--- config.mk ---
export PLATFORM = asap7
export DESIGN_NAME = alu_serial_sub
export DESIGN_NICKNAME = d
export VERILOG_FILES = /design/src/rtl/alu_pkg.sv /design/src/rtl/alu_serial_sub_full_adder_bit.sv /design/src/rtl/alu_serial_sub.sv
export SDC_FILE = /design/constraint.sdc
export NUM_CORES = 1
export LEC_CHECK = 0
export ABC_AREA = 1
export BUFFER_PORTS_ARGS = -buffer_cell BUFx2_ASAP7_75t_R
export CORE_UTILIZATION = 59
export CORNER = TC
export DETAILED_ROUTE_END_ITERATION = 10
export GPL_ROUTABILITY_DRIVEN = 0
export GPL_TIMING_DRIVEN = 0
export PLACE_DENSITY_LB_ADDON = 0.3
export REMOVE_ABC_BUFFERS = 1
export SLEW_MARGIN = 5
export SYNTH_ARGS = -nofsm -noshare
export SYNTH_HDL_FRONTEND = slang
export SYNTH_SLANG_ARGS = --single-unit
--- constraint.sdc ---
# times in ps, capacitances in fF
create_clock -name clk -period 620 [get_ports clk]
set_input_delay 62 -clock clk [delete_from_list [all_inputs] [get_ports clk]]
set_output_delay 62 -clock clk [all_outputs]
set_load 0.5 [all_outputs]
--- src/rtl/alu_pkg.sv ---
// Shared definitions for the serial subtractor: default width, FSM state
// encoding and the signed saturation limits used by the optional
// saturating build (ALU_SERIAL_SUB_SAT_EN).
package alu_pkg;

  localparam int WIDTH_DEFAULT = 16;

  typedef enum logic [1:0] {
    IDLE = 2'd0,
    BUSY = 2'd1,
    DONE = 2'd2
  } alu_state_e;

  localparam logic [WIDTH_DEFAULT-1:0] SAT_MAX = 16'h7FFF;
  localparam logic [WIDTH_DEFAULT-1:0] SAT_MIN = 16'h8000;

endpackage

--- src/rtl/alu_serial_sub_full_adder_bit.sv ---
// One-bit full adder: the bit slice the serial subtractor reuses every
// BUSY cycle.
module full_adder_bit (
  input  logic a,
  input  logic b,
  input  logic cin,
  output logic s,
  output logic cout
);

  // Sum and carry of a single bit position
  always_comb begin
    s    = a ^ b ^ cin;
    cout = (a & b) | (a & cin) | (b & cin);
  end

endmodule

--- src/rtl/alu_serial_sub.sv ---
// Bit-serial signed subtractor Z = X - Y, one result bit per clock, LSB
// first, computed as X + ~Y + 1 through a single full-adder slice.
// Handshake: operands accepted only in IDLE; result and flags held in DONE
// until out_ready.
// Optional macro ALU_SERIAL_SUB_SAT_EN: on signed overflow Z saturates to the
// most-positive / most-negative value, and Sign/Zero/Parity follow the
// saturated Z.
module alu_serial_sub
  import alu_pkg::*;
#(
  parameter int WIDTH = WIDTH_DEFAULT
) (
  input  logic             clk,
  input  logic             rst,
  input  logic             in_valid,
  output logic             in_ready,
  input  logic [WIDTH-1:0] X,
  input  logic [WIDTH-1:0] Y,
  output logic             out_valid,
  input  logic             out_ready,
  output logic [WIDTH-1:0] Z,
  output logic             Sign,
  output logic             Zero,
  output logic             Borrow,
  output logic             Parity,
  output logic             Overflow
);

  localparam int CNT_W = (WIDTH > 1) ? $clog2(WIDTH) : 1;
  localparam logic [CNT_W-1:0] CNT_LAST = CNT_W'(WIDTH - 1);

`ifdef ALU_SERIAL_SUB_SAT_EN
  localparam logic [WIDTH-1:0] SAT_MAX_W =
    (WIDTH == WIDTH_DEFAULT) ? WIDTH'(SAT_MAX) : {1'b0, {(WIDTH-1){1'b1}}};
  localparam logic [WIDTH-1:0] SAT_MIN_W =
    (WIDTH == WIDTH_DEFAULT) ? WIDTH'(SAT_MIN) : {1'b1, {(WIDTH-1){1'b0}}};
`endif

  // 1 when the vector holds an even number of ones
  function automatic logic parity_even(input logic [WIDTH-1:0] v);
    return ~(^v);
  endfunction

  alu_state_e       state_r;
  alu_state_e       state_nx_s;
  logic [CNT_W-1:0] cnt_r;
  logic [WIDTH-1:0] x_r;
  logic [WIDTH-1:0] y_r;
  logic [WIDTH-1:0] raw_r;
  logic             carry_r;

  logic             sum_s;
  logic             cout_s;
  logic             last_s;
  logic [WIDTH-1:0] raw_full_s;
  logic             ovf_s;
  logic             borrow_s;
  logic [WIDTH-1:0] z_fin_s;

  // The single bit slice: X[i] + ~Y[i] + carry
  full_adder_bit u_fa (
    .a    (x_r[cnt_r]),
    .b    (~y_r[cnt_r]),
    .cin  (carry_r),
    .s    (sum_s),
    .cout (cout_s)
  );

  assign in_ready = (state_r == IDLE);

  // Next-state logic of the IDLE/BUSY/DONE sequencer
  always_comb begin
    state_nx_s = state_r;
    case (state_r)
      IDLE: begin
        if (in_valid) begin
          state_nx_s = BUSY;
        end else begin
          state_nx_s = IDLE;
        end
      end
      BUSY: begin
        if (cnt_r == CNT_LAST) begin
          state_nx_s = DONE;
        end else begin
          state_nx_s = BUSY;
        end
      end
      DONE: begin
        if (out_ready) begin
          state_nx_s = IDLE;
        end else begin
          state_nx_s = DONE;
        end
      end
      default: state_nx_s = IDLE;
    endcase
  end

  // State register; reset wins over any handshake in the same cycle
  always_ff @(posedge clk) begin
    if (rst) begin
      state_r <= IDLE;
    end else begin
      state_r <= state_nx_s;
    end
  end

  // Result assembly: the bit finished this cycle merged into the partial
  // result, plus the signed-overflow and borrow judgement on the final word
  always_comb begin
    last_s             = (cnt_r == CNT_LAST);
    raw_full_s         = raw_r;
    raw_full_s[cnt_r]  = sum_s;
    ovf_s    = (x_r[WIDTH-1] != y_r[WIDTH-1]) && (raw_full_s[WIDTH-1] != x_r[WIDTH-1]);
    borrow_s = ~cout_s;
`ifdef ALU_SERIAL_SUB_SAT_EN
    if (ovf_s) begin
      z_fin_s = x_r[WIDTH-1] ? SAT_MIN_W : SAT_MAX_W;
    end else begin
      z_fin_s = raw_full_s;
    end
`else
    z_fin_s = raw_full_s;
`endif
  end

  // Datapath: operand capture, per-bit accumulation and registered outputs
  always_ff @(posedge clk) begin
    if (rst) begin
      x_r       <= {WIDTH{1'b0}};
      y_r       <= {WIDTH{1'b0}};
      raw_r     <= {WIDTH{1'b0}};
      carry_r   <= 1'b0;
      cnt_r     <= {CNT_W{1'b0}};
      Z         <= {WIDTH{1'b0}};
      Sign      <= 1'b0;
      Zero      <= 1'b0;
      Borrow    <= 1'b0;
      Parity    <= 1'b0;
      Overflow  <= 1'b0;
      out_valid <= 1'b0;
    end else begin
      case (state_r)
        IDLE: begin
          if (in_valid) begin
            x_r     <= X;
            y_r     <= Y;
            cnt_r   <= {CNT_W{1'b0}};
            carry_r <= 1'b1;
          end
        end
        BUSY: begin
          raw_r   <= raw_full_s;
          carry_r <= cout_s;
          if (last_s) begin
            cnt_r     <= {CNT_W{1'b0}};
            Z         <= z_fin_s;
            Sign      <= z_fin_s[WIDTH-1];
            Zero      <= ~(|z_fin_s);
            Parity    <= parity_even(z_fin_s);
            Borrow    <= borrow_s;
            Overflow  <= ovf_s;
            out_valid <= 1'b1;
          end else begin
            cnt_r <= cnt_r + {{(CNT_W-1){1'b0}}, 1'b1};
          end
        end
        DONE: begin
          if (out_ready) begin
            out_valid <= 1'b0;
          end
        end
        default: begin
          out_valid <= 1'b0;
        end
      endcase
    end
  end

endmodule

--- asap7_excerpts/config.mk ---
# Excerpt of asap7/config.mk
# The design's config.mk overrides what is set with ?=.
export DONT_USE_CELLS          = *x1p*_ASAP7* *xp*_ASAP7*
export DONT_USE_CELLS          += SDF* ICG*
export PLACE_DENSITY ?= 0.60
export MIN_ROUTING_LAYER       ?= M2
export MIN_CLK_ROUTING_LAYER   ?= M4
export MAX_ROUTING_LAYER       ?= M7
--- asap7_excerpts/tech.lef ---
# Excerpt of asap7/lef/asap7_tech_1x_201209.lef
LAYER M1
  TYPE ROUTING ;
  DIRECTION VERTICAL ;
  PITCH 0.036 ;
  WIDTH 0.018 ;
END M1
LAYER M2
  TYPE ROUTING ;
  DIRECTION HORIZONTAL ;
  WIDTH 0.018 ;
  PITCH 0.045 0.036 ;
END M2
LAYER M3
  TYPE ROUTING ;
  DIRECTION VERTICAL ;
  PITCH 0.036 ;
  WIDTH 0.018 ;
END M3
LAYER M4
  TYPE ROUTING ;
  DIRECTION HORIZONTAL ;
  PITCH 0.048 ;
  WIDTH 0.024 ;
END M4
LAYER M5
  TYPE ROUTING ;
  DIRECTION VERTICAL ;
  PITCH 0.048 ;
  WIDTH 0.024 ;
END M5
LAYER M6
  TYPE ROUTING ;
  DIRECTION HORIZONTAL ;
  PITCH 0.064 ;
  WIDTH 0.032 ;
END M6
LAYER M7
  TYPE ROUTING ;
  DIRECTION VERTICAL ;
  PITCH 0.064 ;
  WIDTH 0.032 ;
  TYPE ROUTING ;
  DIRECTION VERTICAL ;
END M7
# Excerpt of asap7/lef/asap7sc7p5t_28_R_1x_220121a.lef
SITE asap7sc7p5t
  CLASS CORE ;
  SIZE 0.054 BY 0.270 ;
END asap7sc7p5t
--- asap7_excerpts/setRC.tcl ---
# Excerpt of asap7/setRC.tcl
# kohm/um and fF/um, for estimates until the routed wires are extracted.
set_layer_rc -layer M2 -resistance 4.62311E-02 -capacitance 1.84542E-01
set_layer_rc -layer M3 -resistance 3.63251E-02 -capacitance 1.53955E-01
set_layer_rc -layer M4 -resistance 2.03083E-02 -capacitance 1.89434E-01
set_layer_rc -layer M5 -resistance 1.93005E-02 -capacitance 1.71593E-01
set_layer_rc -layer M6 -resistance 1.18619E-02 -capacitance 1.76146E-01
set_layer_rc -layer M7 -resistance 1.25311E-02 -capacitance 1.47030E-01
set_wire_rc -signal -resistance 3.23151E-02 -capacitance 1.73323E-01
set_wire_rc -clock -resistance 5.13971E-02 -capacitance 1.44549E-01
--- asap7_excerpts/cells.lib ---
/* Excerpt of the cell library that the flow read, with its values unchanged. It holds, for a
   selection of cell families, the type with the most total area after synthesis of the first run.
   Some cells of the worst setup path after synthesis of the first run are included. Some of that
   path's arcs have their delay table, with only the index points near the path's slews and loads.
   Where several tables fit an arc's edges, the slowest sets its delay; tables that set no delay on
   this path are left out. Units and nominal conditions, the same in each file, are given once.
   Everything else is left out. */
/* asap7/lib/NLDM/asap7sc7p5t_AO_RVT_TT_nldm_211120.lib.gz */
library (asap7sc7p5t_AO_RVT_TT_nldm_211120) {
  delay_model : table_lookup;
  capacitive_load_unit (1,ff);
  leakage_power_unit : "1pW";
  time_unit : "1ps";
  voltage_unit : "1V";
  input_threshold_pct_fall : 50;
  input_threshold_pct_rise : 50;
  nom_temperature : 25;
  nom_voltage : 0.7;
  output_threshold_pct_fall : 50;
  output_threshold_pct_rise : 50;
  slew_lower_threshold_pct_fall : 10;
  slew_lower_threshold_pct_rise : 10;
  slew_upper_threshold_pct_fall : 90;
  slew_upper_threshold_pct_rise : 90;
  operating_conditions (PVT_0P7V_25C) {
    process : 1;
    temperature : 25;
    voltage : 0.7;
  }
  lu_table_template (delay_template_7x7_x1) {
    variable_1 : input_net_transition;
    variable_2 : total_output_net_capacitance;
  }
  cell (AOI211x1_ASAP7_75t_R) {
    area : 0.17496;
    pin (Y) {
      direction : output;
      function : "(!A1 * !B * !C) + (!A2 * !B * !C)";
      timing () {
        related_pin : "B";
        timing_sense : negative_unate;
        timing_type : combinational;
        when : "(!A1 * A2 * !C)";
        cell_rise (delay_template_7x7_x1) {
          index_1 ("5, 10, 20, 40");
          index_2 ("0.72, 1.44, 2.88");
          values ( \
            "12.9564, 17.1978, 25.5818", \
            "14.2052, 18.4741, 26.8964", \
            "16.6929, 21.0094, 29.4314", \
            "20.1938, 25.3675, 34.4912" \
          );
        }
      }
    }
    pin (A1) {
      direction : input;
      capacitance : 0.821352;
      rise_capacitance : 0.813361;
      fall_capacitance : 0.821352;
    }
    pin (A2) {
      direction : input;
      capacitance : 0.905058;
      rise_capacitance : 0.889274;
      fall_capacitance : 0.905058;
    }
    pin (B) {
      direction : input;
      capacitance : 0.880672;
      rise_capacitance : 0.866963;
      fall_capacitance : 0.880672;
    }
    pin (C) {
      direction : input;
      capacitance : 0.96419;
      rise_capacitance : 0.96419;
      fall_capacitance : 0.96351;
    }
  }
}
/* asap7/lib/NLDM/asap7sc7p5t_INVBUF_RVT_TT_nldm_220122.lib.gz */
library (asap7sc7p5t_INVBUF_RVT_TT_nldm_211120) {
  cell (INVx1_ASAP7_75t_R) {
    area : 0.04374;
    leakage_power () {
      value : 51.1588;
    }
    pin (Y) {
      direction : output;
      function : "!A";
    }
    pin (A) {
      direction : input;
      capacitance : 0.619928;
      rise_capacitance : 0.619928;
      fall_capacitance : 0.619647;
    }
  }
}
/* asap7/lib/NLDM/asap7sc7p5t_OA_RVT_TT_nldm_211120.lib.gz */
library (asap7sc7p5t_OA_RVT_TT_nldm_211120) {
  cell (OA21x2_ASAP7_75t_R) {
    area : 0.10206;
    leakage_power () {
      value : 177.822;
    }
    pin (Y) {
      direction : output;
      function : "(A1 * B) + (A2 * B)";
    }
    pin (A1) {
      direction : input;
      capacitance : 0.554684;
      rise_capacitance : 0.547145;
      fall_capacitance : 0.554684;
    }
    pin (A2) {
      direction : input;
      capacitance : 0.584891;
      rise_capacitance : 0.583924;
      fall_capacitance : 0.584891;
    }
    pin (B) {
      direction : input;
      capacitance : 0.572654;
      rise_capacitance : 0.572654;
      fall_capacitance : 0.565111;
    }
  }
}
/* asap7/lib/NLDM/asap7sc7p5t_SEQ_RVT_TT_nldm_220123.lib */
library (asap7sc7p5t_SEQ_RVT_TT_nldm_220123) {
  lu_table_template (delay_template_7x7) {
    variable_1 : input_net_transition;
    variable_2 : total_output_net_capacitance;
  }
  cell (DFFHQNx1_ASAP7_75t_R) {
    area : 0.2916;
    leakage_power () {
      value : 229.737;
    }
    pin (QN) {
      direction : output;
      function : "IQN";
      timing () {
        related_pin : "CLK";
        timing_sense : non_unate;
        timing_type : rising_edge;
        cell_rise (delay_template_7x7) {
          index_1 ("5, 10");
          index_2 ("1.44, 2.88, 5.76");
          values ( \
            "51.7585, 59.6949, 73.0025", \
            "53.4897, 61.4278, 74.7336" \
          );
        }
      }
    }
    pin (CLK) {
      direction : input;
      capacitance : 0.474736;
      rise_capacitance : 0.474467;
      fall_capacitance : 0.474736;
    }
    pin (D) {
      direction : input;
      capacitance : 0.558822;
      rise_capacitance : 0.558822;
      fall_capacitance : 0.555706;
    }
    ff (IQN,IQNN) {
      clocked_on : "CLK";
      next_state : "!D";
    }
  }
}
/* asap7/lib/NLDM/asap7sc7p5t_SIMPLE_RVT_TT_nldm_211120.lib.gz */
library (asap7sc7p5t_SIMPLE_RVT_TT_nldm_211120) {
  lu_table_template (delay_template_7x7_x1) {
    variable_1 : input_net_transition;
    variable_2 : total_output_net_capacitance;
  }
  cell (FAx1_ASAP7_75t_R) {
    area : 0.20412;
    pin (CON) {
      direction : output;
      function : "(!A * !B) + (!A * !CI) + (!B * !CI)";
    }
    pin (SN) {
      direction : output;
      function : "(A * B * !CI) + (A * !B * CI) + (!A * B * CI) + (!A * !B * !CI)";
      timing () {
        related_pin : "CI";
        timing_sense : non_unate;
        timing_type : combinational;
        cell_fall (delay_template_7x7_x1) {
          index_1 ("10, 20, 40");
          index_2 ("1.44, 2.88");
          values ( \
            "51.8179, 79.0035", \
            "54.6979, 82.2491", \
            "60.9557, 88.4718" \
          );
        }
      }
    }
    pin (A) {
      direction : input;
      capacitance : 1.82696;
      rise_capacitance : 1.82329;
      fall_capacitance : 1.82696;
    }
    pin (B) {
      direction : input;
      capacitance : 1.99671;
      rise_capacitance : 1.99586;
      fall_capacitance : 1.99671;
    }
    pin (CI) {
      direction : input;
      capacitance : 1.49446;
      rise_capacitance : 1.4923;
      fall_capacitance : 1.49446;
    }
  }
  cell (NAND2x2_ASAP7_75t_R) {
    area : 0.1458;
    leakage_power () {
      value : 182.471;
    }
    pin (Y) {
      direction : output;
      function : "(!A) + (!B)";
    }
    pin (A) {
      direction : input;
      capacitance : 1.92205;
      rise_capacitance : 1.92205;
      fall_capacitance : 1.84754;
    }
    pin (B) {
      direction : input;
      capacitance : 2.03952;
      rise_capacitance : 2.03814;
      fall_capacitance : 2.03952;
    }
  }
  cell (NOR2x2_ASAP7_75t_R) {
    area : 0.1458;
    pin (Y) {
      direction : output;
      function : "(!A * !B)";
      timing () {
        related_pin : "A";
        timing_sense : negative_unate;
        timing_type : combinational;
        cell_fall (delay_template_7x7_x1) {
          index_1 ("5, 10, 20");
          index_2 ("2.88, 5.76, 11.52");
          values ( \
            "11.2455, 16.0231, 25.4734", \
            "12.9059, 17.7242, 27.2258", \
            "16.426, 21.2654, 30.7164" \
          );
        }
      }
    }
    pin (A) {
      direction : input;
      capacitance : 1.93079;
      rise_capacitance : 1.86264;
      fall_capacitance : 1.93079;
    }
    pin (B) {
      direction : input;
      capacitance : 2.05083;
      rise_capacitance : 2.05083;
      fall_capacitance : 2.04352;
    }
  }
}
# Yosys cells after proc, flatten, opt, wreduce, memory -nomap -nowiden
# Cells that the tools add are included.
# W data, S select, Z words.
# word_totals
output_inout_bits	23
input_bits	36
wordCells	65
register_bits	77
# classes
n_mux	19
add_sub_neg	1
magnitude_cmp	2
reduce_logical	10
bitwise_logic	12
n_eq_ne	8
# op_table
operator	count
$bwmux W16	1
$reduce_or A16 Y1	1
$reduce_xor A16 Y1	1
$bmux W1 S4	2
$mux W4	2
$pmux W4 S2	1
$mux W1	7
$ne A2 B2 Y1 const B	3
$pmux W2 S3	1
$reduce_and A2 Y1	3
$lt A4 B5 Y1 const B	1
$not A1 Y1	5
$add A4 B1 Y4 const B	1
$demux W1 S4	1
$eq A4 B4 Y1 const B	1
$ge A4 B1 Y1 const B	1
$mux W2	2
$and A1 B1 Y1	3
$pmux W1 S3	1
$reduce_and A3 Y1	1
$eq A2 B1 Y1 const B	1
$eq A2 B2 Y1 const B	1
$logic_and A1 B1 Y1	2
$logic_not A2 Y1	1
other kinds (5)	8

# Logic depth before layout (Yosys ltp)
# Gate-level depths: netlist of the first run.
# logic_depth
ltp_word	8
ltp_mapped	17
mapped_depth_nobuf	15

# Cells and area by module
# Synthesis of the first run repeated with hierarchy kept, for this count alone.
# hier_totals
cells_unflattened	469
area_unflattened_um2	60.638
# modules_own_cells
module	cells_each	area_each_um2	seq_area_each_um2	n_inst
alu_serial_sub	466	60.288	22.162	1
full_adder_bit	3	0.350	0.000	1

# Least setup slack after synthesis of the first run
# Ideal clock, no wire load.
# synth_path
kind	register to register
from	register cnt_r[0]
to	register Parity
path_stages_with_launch	17
arrival_time_ps	515.9
n_path_buf	3
t_required_ps	599.4
setup_time_ps	20.6
slack_ps	83.5
period_less_slack_ps	536.5
path_cell_list	DFFHQNx1 BUFx12f NOR2x2 BUFx2 AO22x1 AO221x1 AO21x1 AOI211x1 FAx1 BUFx3 NAND3x1 NAND2x1 XOR2x2 XOR2x1 XOR2x1 AOI21x1 AOI21x1
# synth_via
elab_chain_len	8
elab_cells_between_ends	17
cone_classes	2 x order compare; 1 x eq/ne; 7 x mux; 4 x bitwise; 3 x reduce/logical
# synth_rtl
element	line_no	text
start, declared	alu_serial_sub.sv:46	logic [CNT_W-1:0] cnt_r;
start signal, assigned	alu_serial_sub.sv:135	cnt_r <= {CNT_W{1'b0}};
start signal, assigned	alu_serial_sub.sv:149	cnt_r <= {CNT_W{1'b0}};
start signal, assigned	alu_serial_sub.sv:157	cnt_r <= {CNT_W{1'b0}};
branches (longest 8 deep; another with $lt A4 B5 Y1)	--	
end signal, assigned	alu_serial_sub.sv:161	Parity <= parity_even(z_fin_s);
end, declared	alu_serial_sub.sv:25	output logic Parity,
# Parallel ways; which one is timed is not known. The select of a mux whose other input is x is not followed.
# A chain may end at the register's enable or synchronous reset.

# Worst setup path after layout of the first run
# layout_path
from	register cnt_r[1]
to	register Parity
# The elaborated chain is that of the path after synthesis.

# The excerpt's cells in the synthesized netlist of the first run
# synth_cell_usage
cell	count	total_area_um2
DFFHQNx1	76	22.162
OA21x2	120	12.247
INVx1	74	3.237
NAND2x2	14	2.041
NOR2x2	6	0.875
FAx1	1	0.204
AOI211x1	1	0.175
other types (29)	178	20.368
total	470	61.309

# Slew, load and delay along the worst setup path after synthesis of the first run
# Ideal clock, no wire load.
# synth_launch
kind	register to register
launch_clk_at_ps	0.0
# synth_arcs
cell	arc	edge_in_out	input_transition_ps	fanout	output_load_fF	cell_delay_ps	t_out_ps
DFFHQNx1	CLK -> QN	rise -> rise	0.0	1	2.34	55.0	55.0
BUFx12f	A -> Y	rise -> rise	32.6	7	10.51	25.4	80.4
NOR2x2	A -> Y	rise -> fall	13.8	7	9.46	25.2	105.6
BUFx2	A -> Y	fall -> fall	37.7	10	4.70	36.0	141.6
AO22x1	A2 -> Y	fall -> fall	20.8	1	0.48	27.6	169.1
AO221x1	C -> Y	fall -> fall	9.8	1	0.55	29.7	198.8
AO21x1	A1 -> Y	fall -> fall	11.3	1	0.88	22.3	221.1
AOI211x1	B -> Y	fall -> rise	11.3	1	1.49	19.1	240.2
FAx1	CI -> SN	rise -> fall	28.7	2	1.82	64.7	304.9
BUFx3	A -> Y	fall -> fall	47.1	10	13.91	45.4	350.2
NAND3x1	C -> Y	fall -> rise	35.9	1	0.99	26.5	376.7
NAND2x1	B -> Y	rise -> fall	26.6	4	2.63	18.6	395.3
XOR2x2	B -> Y	fall -> rise	23.1	1	1.52	38.9	434.2
XOR2x1	A -> Y	rise -> rise	13.3	2	3.02	29.5	463.7
XOR2x1	A -> Y	rise -> rise	34.0	1	1.10	27.0	490.7
AOI21x1	A1 -> Y	rise -> fall	20.1	1	0.96	13.2	503.9
AOI21x1	A2 -> Y	fall -> rise	14.5	1	0.56	12.1	515.9
# synth_capture
arrival_time_ps	515.9
t_required_ps	599.4
slack_ps	83.5

==> results by group, run 1 <==
Timing
  • Rel. slew slack: 36.3%
  • Final critical-path share of the clock period: between 90% and 100%
  • Final hold vios: 0
  • Timing-limited maximum frequency: 1680 MHz
  • Worst hold margin: 15.4 ps
  • Final TNS setup: 0 ps
  • Final count of pins violating max slew: 0
  • Clock period minus worst slack: 596 ps
  • Clock tree skew after final layout: between 5 and 6 ps
  • Measured slew at the worst slew-check pin: between 200 and 250 ps
  • Setup-failing EPs final: 0
  • RSZ-0062 raised after global routing: no

Logic synthesis
  • Simple logic cell fraction of the synthesized area: between 10% and 20%
  • Post-synthesis cell type count: 36
  • Biggest area contributors in the synthesized netlist: DFFHQNx1 36%, OA21x2 20%, INVx1 5.3%, OAI21x1 3.6%, NAND2x2 3.3%
  • Share of synthesized flip-flops with an asynchronous set or reset: 0%
  • Primary flip-flop cell chosen by synthesis mapping: DFFHQNx1
  • Leading area contributor after synthesis: DFFHQNx1
  • Complex-gate fraction of the synthesized area: around 32%
  • Post-synthesis cell area: 61.3 µm²
  • Combinational family with the most area after synthesis: compound AO/OA/AOI/OAI gates
  • Register area share after synthesis: around 36%
  • Mean instance size in the synthesized netlist: 0.130 µm²
  • Area share of the leading cell type in the synthesized netlist: ~36%
  • Adder-cell area share of the yosys netlist: less than 1%
  • Number of flip-flops and latches in the synthesized netlist: 76
  • Post-Synthesis Cells: 470
  • Number of synthesis warnings: 1
  • Post-synthesis xor/xnor area fraction: 4.45%

Drt
  • Initial DRT Pass Iterations: 2
  • Antenna-violating nets left: 0
  • Total length of routed M3 wires: between 500 and 600 µm
  • Total Wirelength: 1.07 mm
  • Detailed-route DRC error count: 0
  • Routed length per instance: approximately 1.8 µm
  • M2 layer wirelength in the final routing: 418 µm
  • Number of design-rule violations left by the first detailed-router iteration: 73
  • Via density per instance: 6.83
  • Via Count: just over 4k
  • Detail Route M4 WL: 91 µm

Setup path
  • Data arrival time at the worst-slack endpoint: ~650 ps
  • Ordered list of cells on the worst path: NOR2x2 > AO22x1 > AO221x1 > AO21x1 > AOI211x1 > FAx1 > BUFx3 > BUFx3 > BUFx3 > INVx2 > NAND3x1 > NAND2x1 > XOR2x1 > XOR2x1 > XOR2x1 > AOI21x1 > AOI21x1
  • Crit end category: flip-flop
  • Critical Path End: Parity
  • Max incr delay on CP: 89 ps
  • Number of cell instances on the worst register-to-register path: 17
  • Worst flop-to-flop path endpoint: Parity
  • Critical-path cell with the highest stage delay: DFFHQNx2
  • WS Path Type: flip-flop to flip-flop
  • Maximum fanout along the worst path: 11
  • Kind of start point of the critical path: flip-flop
  • R2R Setup Slk: 24 ps
  • Launch point of the critical path: cnt_r[1]
  • Required time at the endpoint of the critical path: between 600 and 700 ps
  • R2r startpoint: cnt_r[1]

Global routing
  • Number of global-route vias before repair: about 3.8k
  • Wire length of the first global-routing pass: ~1.8 mm
  • Largest net degree at the start of global routing: 38
  • Global-route total usage across every layer: a little under a tenth
  • Global-route congestion overflow total: 0

Floorplanning
  • Die outline height: ~12 µm
  • Number of I/O pins: between 50 and 60
  • Core area: just over 100 µm²
  • Die W: approximately 12 µm
  • Die area: about 150 µm²
  • Initial Util: between 60 and 70%
  • Placement row count: 37

Power
  • Peak supply drop: 0.00166 V
  • Power Dens Cells: 4760 nW/µm²
  • Leakage power: approximately 0.063 µW

Status
  • Result of the run: finished, final reports clean

CTS
  • Clock input transition at the sequential cells of the worst setup and hold paths: ~34 ps
  • # clock sinks: 76
  • Clock root cell: BUFx2
  • Htree depth: 3
  • Latest clock arrival within the worst-skew pair: around 64 ps
  • Clock tree from TritonCTS: built
  • TritonCTS Buffers: 9
  • Clock buffer depth: 2

Final layout
  • Proportion of layout cells with a drive suffix above 1: 48.7%
  • Final antenna diode count: 0
  • Fin area: just under 70 µm²
  • Layout overhead on the synthesized area: 9.89%
  • Final Instance Count excl. Fillers: 596
  • Nets: about 560

Placement
  • Placed cell count: 577
  • Count of input and output buffers: 58
  • Half-perimeter wire length after placement: 744 µm
  • Cell area reported after detailed placement: 65.4 µm²

Job
  • Max capacitance violation total: 0

Hold path
  • Worst hold-check path type: primary input to flip-flop
[registers in the layout (all words and copies together) (netlist names)]
signal / flops
Borrow: 1
Overflow: 1
Parity: 1
Z: 16
Zero: 1
carry_r: 1
cnt_r: 4
out_valid: 1
raw_r: 16
state_r: 2
x_r: 16
y_r: 16
[area by class of cell]
type	count	area, µm²
clock buffer	11	0.933
fill	574	34.0
inverter	82	3.88
multi-input combinational	282	32.3
sequential	76	22.2
tap	74	2.16
timing repair buffer	71	5.89
[metrics by stage]
step	power, µW	setup WS [ps]	utilization, %
final	321	23.8	66.4
after global routing	330	4.06	66.4
after CTS	319	1.83	65.7
after detailed placement	256	-52.6	64.5
after global placement	252	-304	63.8
after floorplan	241	-215	-
[report_power, final]
part | total [µW] | internal [µW] | switching, µW
combinational | 94.8 | 45.8 | 49.0
clock | 67.4 | 22.9 | 44.4
sequential | 159 | 155 | 3.75
total | 321 | 224 | 97.1
[logic make-up (layout without fill, tap and decap cells)]
kind of cell | Yosys count | after routing
xor+xnor | 16 | 16
simple gates | 80 | 80
flops | 76 | 76
buf+inv | 112 | 164
compound gates | 185 | 185
fa+ha+maj | 1 | 1
[routing by layer]
metal  track usage, %  vias up  share of wire [%]
M1                  -     1623                  -
M2               19.7     2222                 39
M3               18.5      189                 49
M4               2.89       37                8.5
M5               3.15        0                3.4
M6                  0        0                  0
M7                  0        -                  0
[repair_timing]
item	CTS	global route
setup buffers	3	3
pin swaps	2	0
hold buffers	0	0
setup endpoints to repair	2	1
cloned	0	0
gates resized for setup	1	3
[worst max-delay path, delay by kind of cell (launching register included)]
family                     cells  cell delay [ps]
DFF                            1               89
buffers and inverters          4              106
AOI/OAI and AO/OA              6              146
and+or+nand+nor                3               89
xor gates and xnor gates       3               92
adders and majority gates      1               60
[cells in the final DEF, fill, tap and decap left out, drive strengths merged, types with 4 or more instances in the layout]
cell type    n
DFFHQN      76
OR3          4
OAI21       19
OA211        6
INV         82
AND4         4
AOI21       11
BUF         82
NAND2       31
NAND3       13
AO22         9
OA21       120
NOR2        17
AO221        4
AND2         6
AO21        14
XOR2        13
[cell usage after synthesis (4+ instances only)]
master / number
AO221x1: 4
OR3x1: 4
AO22x1: 9
XOR2x1: 10
AOI21x1: 11
OA211x2: 6
NAND2x2: 14
OA21x2: 120
NOR2x2: 6
AND4x1: 4
BUFx2: 23
DFFHQNx1: 76
NAND2x1: 17
INVx1: 74
AND2x2: 4
AO21x1: 14
NOR2x1: 11
OAI21x1: 19
INVx4: 5
NAND3x1: 11
[how the worst min path moves through the flow]
stage                     startpoint     end  cells after the start
after global placement         Z[15]   Z[15]                      1
after detailed placement       Z[15]   Z[15]                      1
after global routing            X[3]  x_r[3]                      2
after floorplan                Z[15]   Z[15]                      1
after CTS                       Y[3]  y_r[3]                      2
final                           X[3]  x_r[3]                      2
Note: power is estimated with default switching activity, not from simulation.
==> run 2: changes to the inputs <==
--- a/config.mk
+++ b/config.mk
@@ -14,6 +14,7 @@
 export GPL_TIMING_DRIVEN = 0
 export PLACE_DENSITY_LB_ADDON = 0.3
 export REMOVE_ABC_BUFFERS = 1
+export SETUP_SLACK_MARGIN = 30.0
 export SLEW_MARGIN = 5
 export SYNTH_ARGS = -nofsm -noshare
 export SYNTH_HDL_FRONTEND = slang
==> results by group, run 2 (same netlist as run 1, synthesis figures left out) <==
Timing
  • Final worst-path setup slack: 50.3 ps (+26.5 ps)
  • Final hold vios: 0 (unchanged)
  • Clock tree skew after final layout: 5.62 ps (-0.116 ps)
  • RSZ-0062 raised after global routing: no
  • Rel. slew slack: 37.0% (+0.67 points)
  • Measured slew at the worst slew-check pin: 202 ps (-2.15 ps)
  • Timing-limited maximum frequency: 1760 MHz (+4.7%)
  • Clock period minus worst slack: 570 ps (-26.5 ps)
  • Setup-failing EPs final: 0 (unchanged)
  • Final critical-path share of the clock period: 91.9% (-4.3 points)
  • Final count of pins violating max slew: 0 (unchanged)

Floorplanning
  • Die outline height: 12.2 µm (unchanged)
  • Placement row count: 37 (unchanged)
  • Die W: 12.2 µm (unchanged)
  • Initial Util: 60.5% (unchanged)
  • Core area: 101 µm² (unchanged)
  • Number of I/O pins: 59 (unchanged)
  • Die area: 149 µm² (unchanged)

Drt
  • Routed length per instance: 1.79 µm (-0.59%)
  • Initial DRT Pass Iterations: 4 (+2)
  • Total Wirelength: 1.09 mm (+1.6%)
  • Detailed-route DRC error count: 0 (unchanged)
  • Antenna-violating nets left: 0 (unchanged)
  • Number of design-rule violations left by the first detailed-router iteration: 58 (-21%)
  • Via Count: 4122 (+1.3%)
  • Via density per instance: 6.77 (-0.91%)

Power
  • Peak supply drop: 0.00166 V (about the same)
  • Gate power share: 30.7% (+1.1 points)
  • Switching part of the total: 30.1% (-0.18 points)
  • Sequential Power Share: 48.7% (-0.7 points)
  • Power Internal: 227 µW (+1.7%)
  • Power Dens Cells: 4750 nW/µm² (-0.25%)
  • Fraction of power consumed by the clock network: 20.6% (-0.4 points)
  • Leakage power: 0.0652 µW (+3.2%)
  • Switching power summed over all nets: 98.0 µW (+0.85%)

CTS
  • Htree depth: 3 (unchanged)
  • Clock root cell: BUFx2
  • Latest clock arrival within the worst-skew pair: 64 ps (about the same)
  • # clock sinks: 76 (unchanged)
  • Clock tree from TritonCTS: built
  • Clock buffer depth: 2 (unchanged)
  • Clock input transition at the sequential cells of the worst setup and hold paths: 32 ps (about the same)
  • TritonCTS Buffers: 9 (unchanged)
  • Hold-fix buffer count after cts: 0 (unchanged)

Status
  • Result of the run: finished, final reports clean

Placement
  • Placed cell count: 577 (unchanged)
  • Count of input and output buffers: 58 (unchanged)
  • Half-perimeter wire length after placement: 744 µm (unchanged)
  • Post-placement worst setup slack: -52.6 ps (unchanged)

Setup path
  • Launch point of the critical path: cnt_r[0]
  • WS Path Type: flip-flop to flip-flop
  • R2R Setup Slk: 50 ps (+27 ps)
  • Kind of start point of the critical path: flip-flop
  • R2r startpoint: cnt_r[0]
  • Number of cell instances on the worst register-to-register path: 19 (+2)
  • Worst flop-to-flop path endpoint: Parity
  • Required time at the endpoint of the critical path: 671 ps (-4 ps)
  • Data arrival time at the worst-slack endpoint: 621 ps (-31 ps)
  • Crit end category: flip-flop
  • Maximum fanout along the worst path: 7 (-4)
  • Critical Path End: Parity

Global routing
  • Largest net degree at the start of global routing: 38 (unchanged)
  • Global-route congestion overflow total: 0 (unchanged)
  • Wire length of the first global-routing pass: 1.76 mm (+0.29%)
  • Global-route total usage across every layer: 9.08% (+0.024 points)
  • Number of global-route vias before repair: 3793 (+0.48%)

Final layout
  • Final Instance Count excl. Fillers: 609 (+2.2%)
  • Multi-input gate area: 32.3 µm² (unchanged)
  • Layout overhead on the synthesized area: 11.8%
  • Most used cells in the layout excluding fill and tap cells: 120 x OA21x2, 73 x INVx1, 72 x DFFHQNx1
  • Most common cell after layout, fill and taps aside: OA21x2
  • Final antenna diode count: 0 (unchanged)
  • FF/Latch Area: 22.2 µm² (unchanged)
  • Filler Cell Count: 564 (-1.7%)
  • Proportion of layout cells with a drive suffix above 1: 49.9% (+1.2 points)
  • Nets: 572 (+2.3%)

Job
  • Max capacitance violation total: 0 (unchanged)

Hold path
  • Worst hold-check path type: primary input to flip-flop
-- run 2: power by group through the flow --
stage          registers (µW)  clock network, µW  logic (µW)
2_1_floorplan             165                  0        75.7
3_3_place_gp              165                  0        86.9
3_5_place_dp              165                  0        91.0
4_1_cts                   159               67.5        93.5
5_1_grt                   159               71.9         105
6_report                  158               67.0         100
-- run 2: repair_timing --
action,4_1_cts,5_1_grt
endpoints found under the setup margin,3,1
resized for setup,4,1
setup buffers,5,14
pin swaps,3,5
-- run 2: layout make-up --
type	instances	area share [%]
Inverter	82	5.68
Tap cell	74	3.15
Timing Repair Buffer	84	10.3
Multi-Input combinational cell	282	47.1
Clock buffer	11	1.36
Sequential cell	76	32.4
-- run 2: worst min-delay path by stage --
stage | cells past startpoint | end | from | slack, ps
floorplan | 1 | Z[15] | Z[15] | 52
CTS | 2 | y_r[3] | Y[3] | 14
finish | 2 | x_r[6] | X[6] | 16
global route | 2 | x_r[6] | X[6] | 9
detailed placement | 1 | Z[15] | Z[15] | 55
global placement | 1 | Z[15] | Z[15] | 53
-- run 2: per-stage QoR --
stage	utilization, %	instance area (µm²)	power [µW]	hold slack [ps]	setup TNS (ps)
after floorplan	-	58.3	241	51.7	-3629
after global placement	63.8	64.7	252	53.4	-6177
after detailed placement	64.5	65.4	256	54.6	-71.1
after CTS	66.0	66.9	320	14.3	0
after global routing	67.6	68.5	335	8.91	0
final	67.6	68.5	325	16.3	0
-- run 2: per-layer routing --
layer | vias up | track usage, % | routed length [µm]
M1 | 1647 | - | -
M2 | 2228 | 19.7 | 416
M3 | 205 | 18.6 | 540
M4 | 42 | 2.89 | 96
M5 | 0 | 3.15 | 37
M6 | 0 | 0 | 0
M7 | - | 0 | 0
-- run 2: critical path, cell delays in order (launching register included) --
cell and delay, ps:
DFFHQNx2 67, BUFx6f 23, BUFx3 21, NOR2x2 15, AO22x1 28, AO221x1 30
AO21x1 23, AOI211x1 24, FAx1 61, BUFx3 31, BUFx3 23, BUFx3 25
INVx3 20, NAND3x1 17, NAND2x2 23, XOR2x1 28, XOR2x1 33, XOR2x1 28
AOI21x1 14, AOI21x1 16
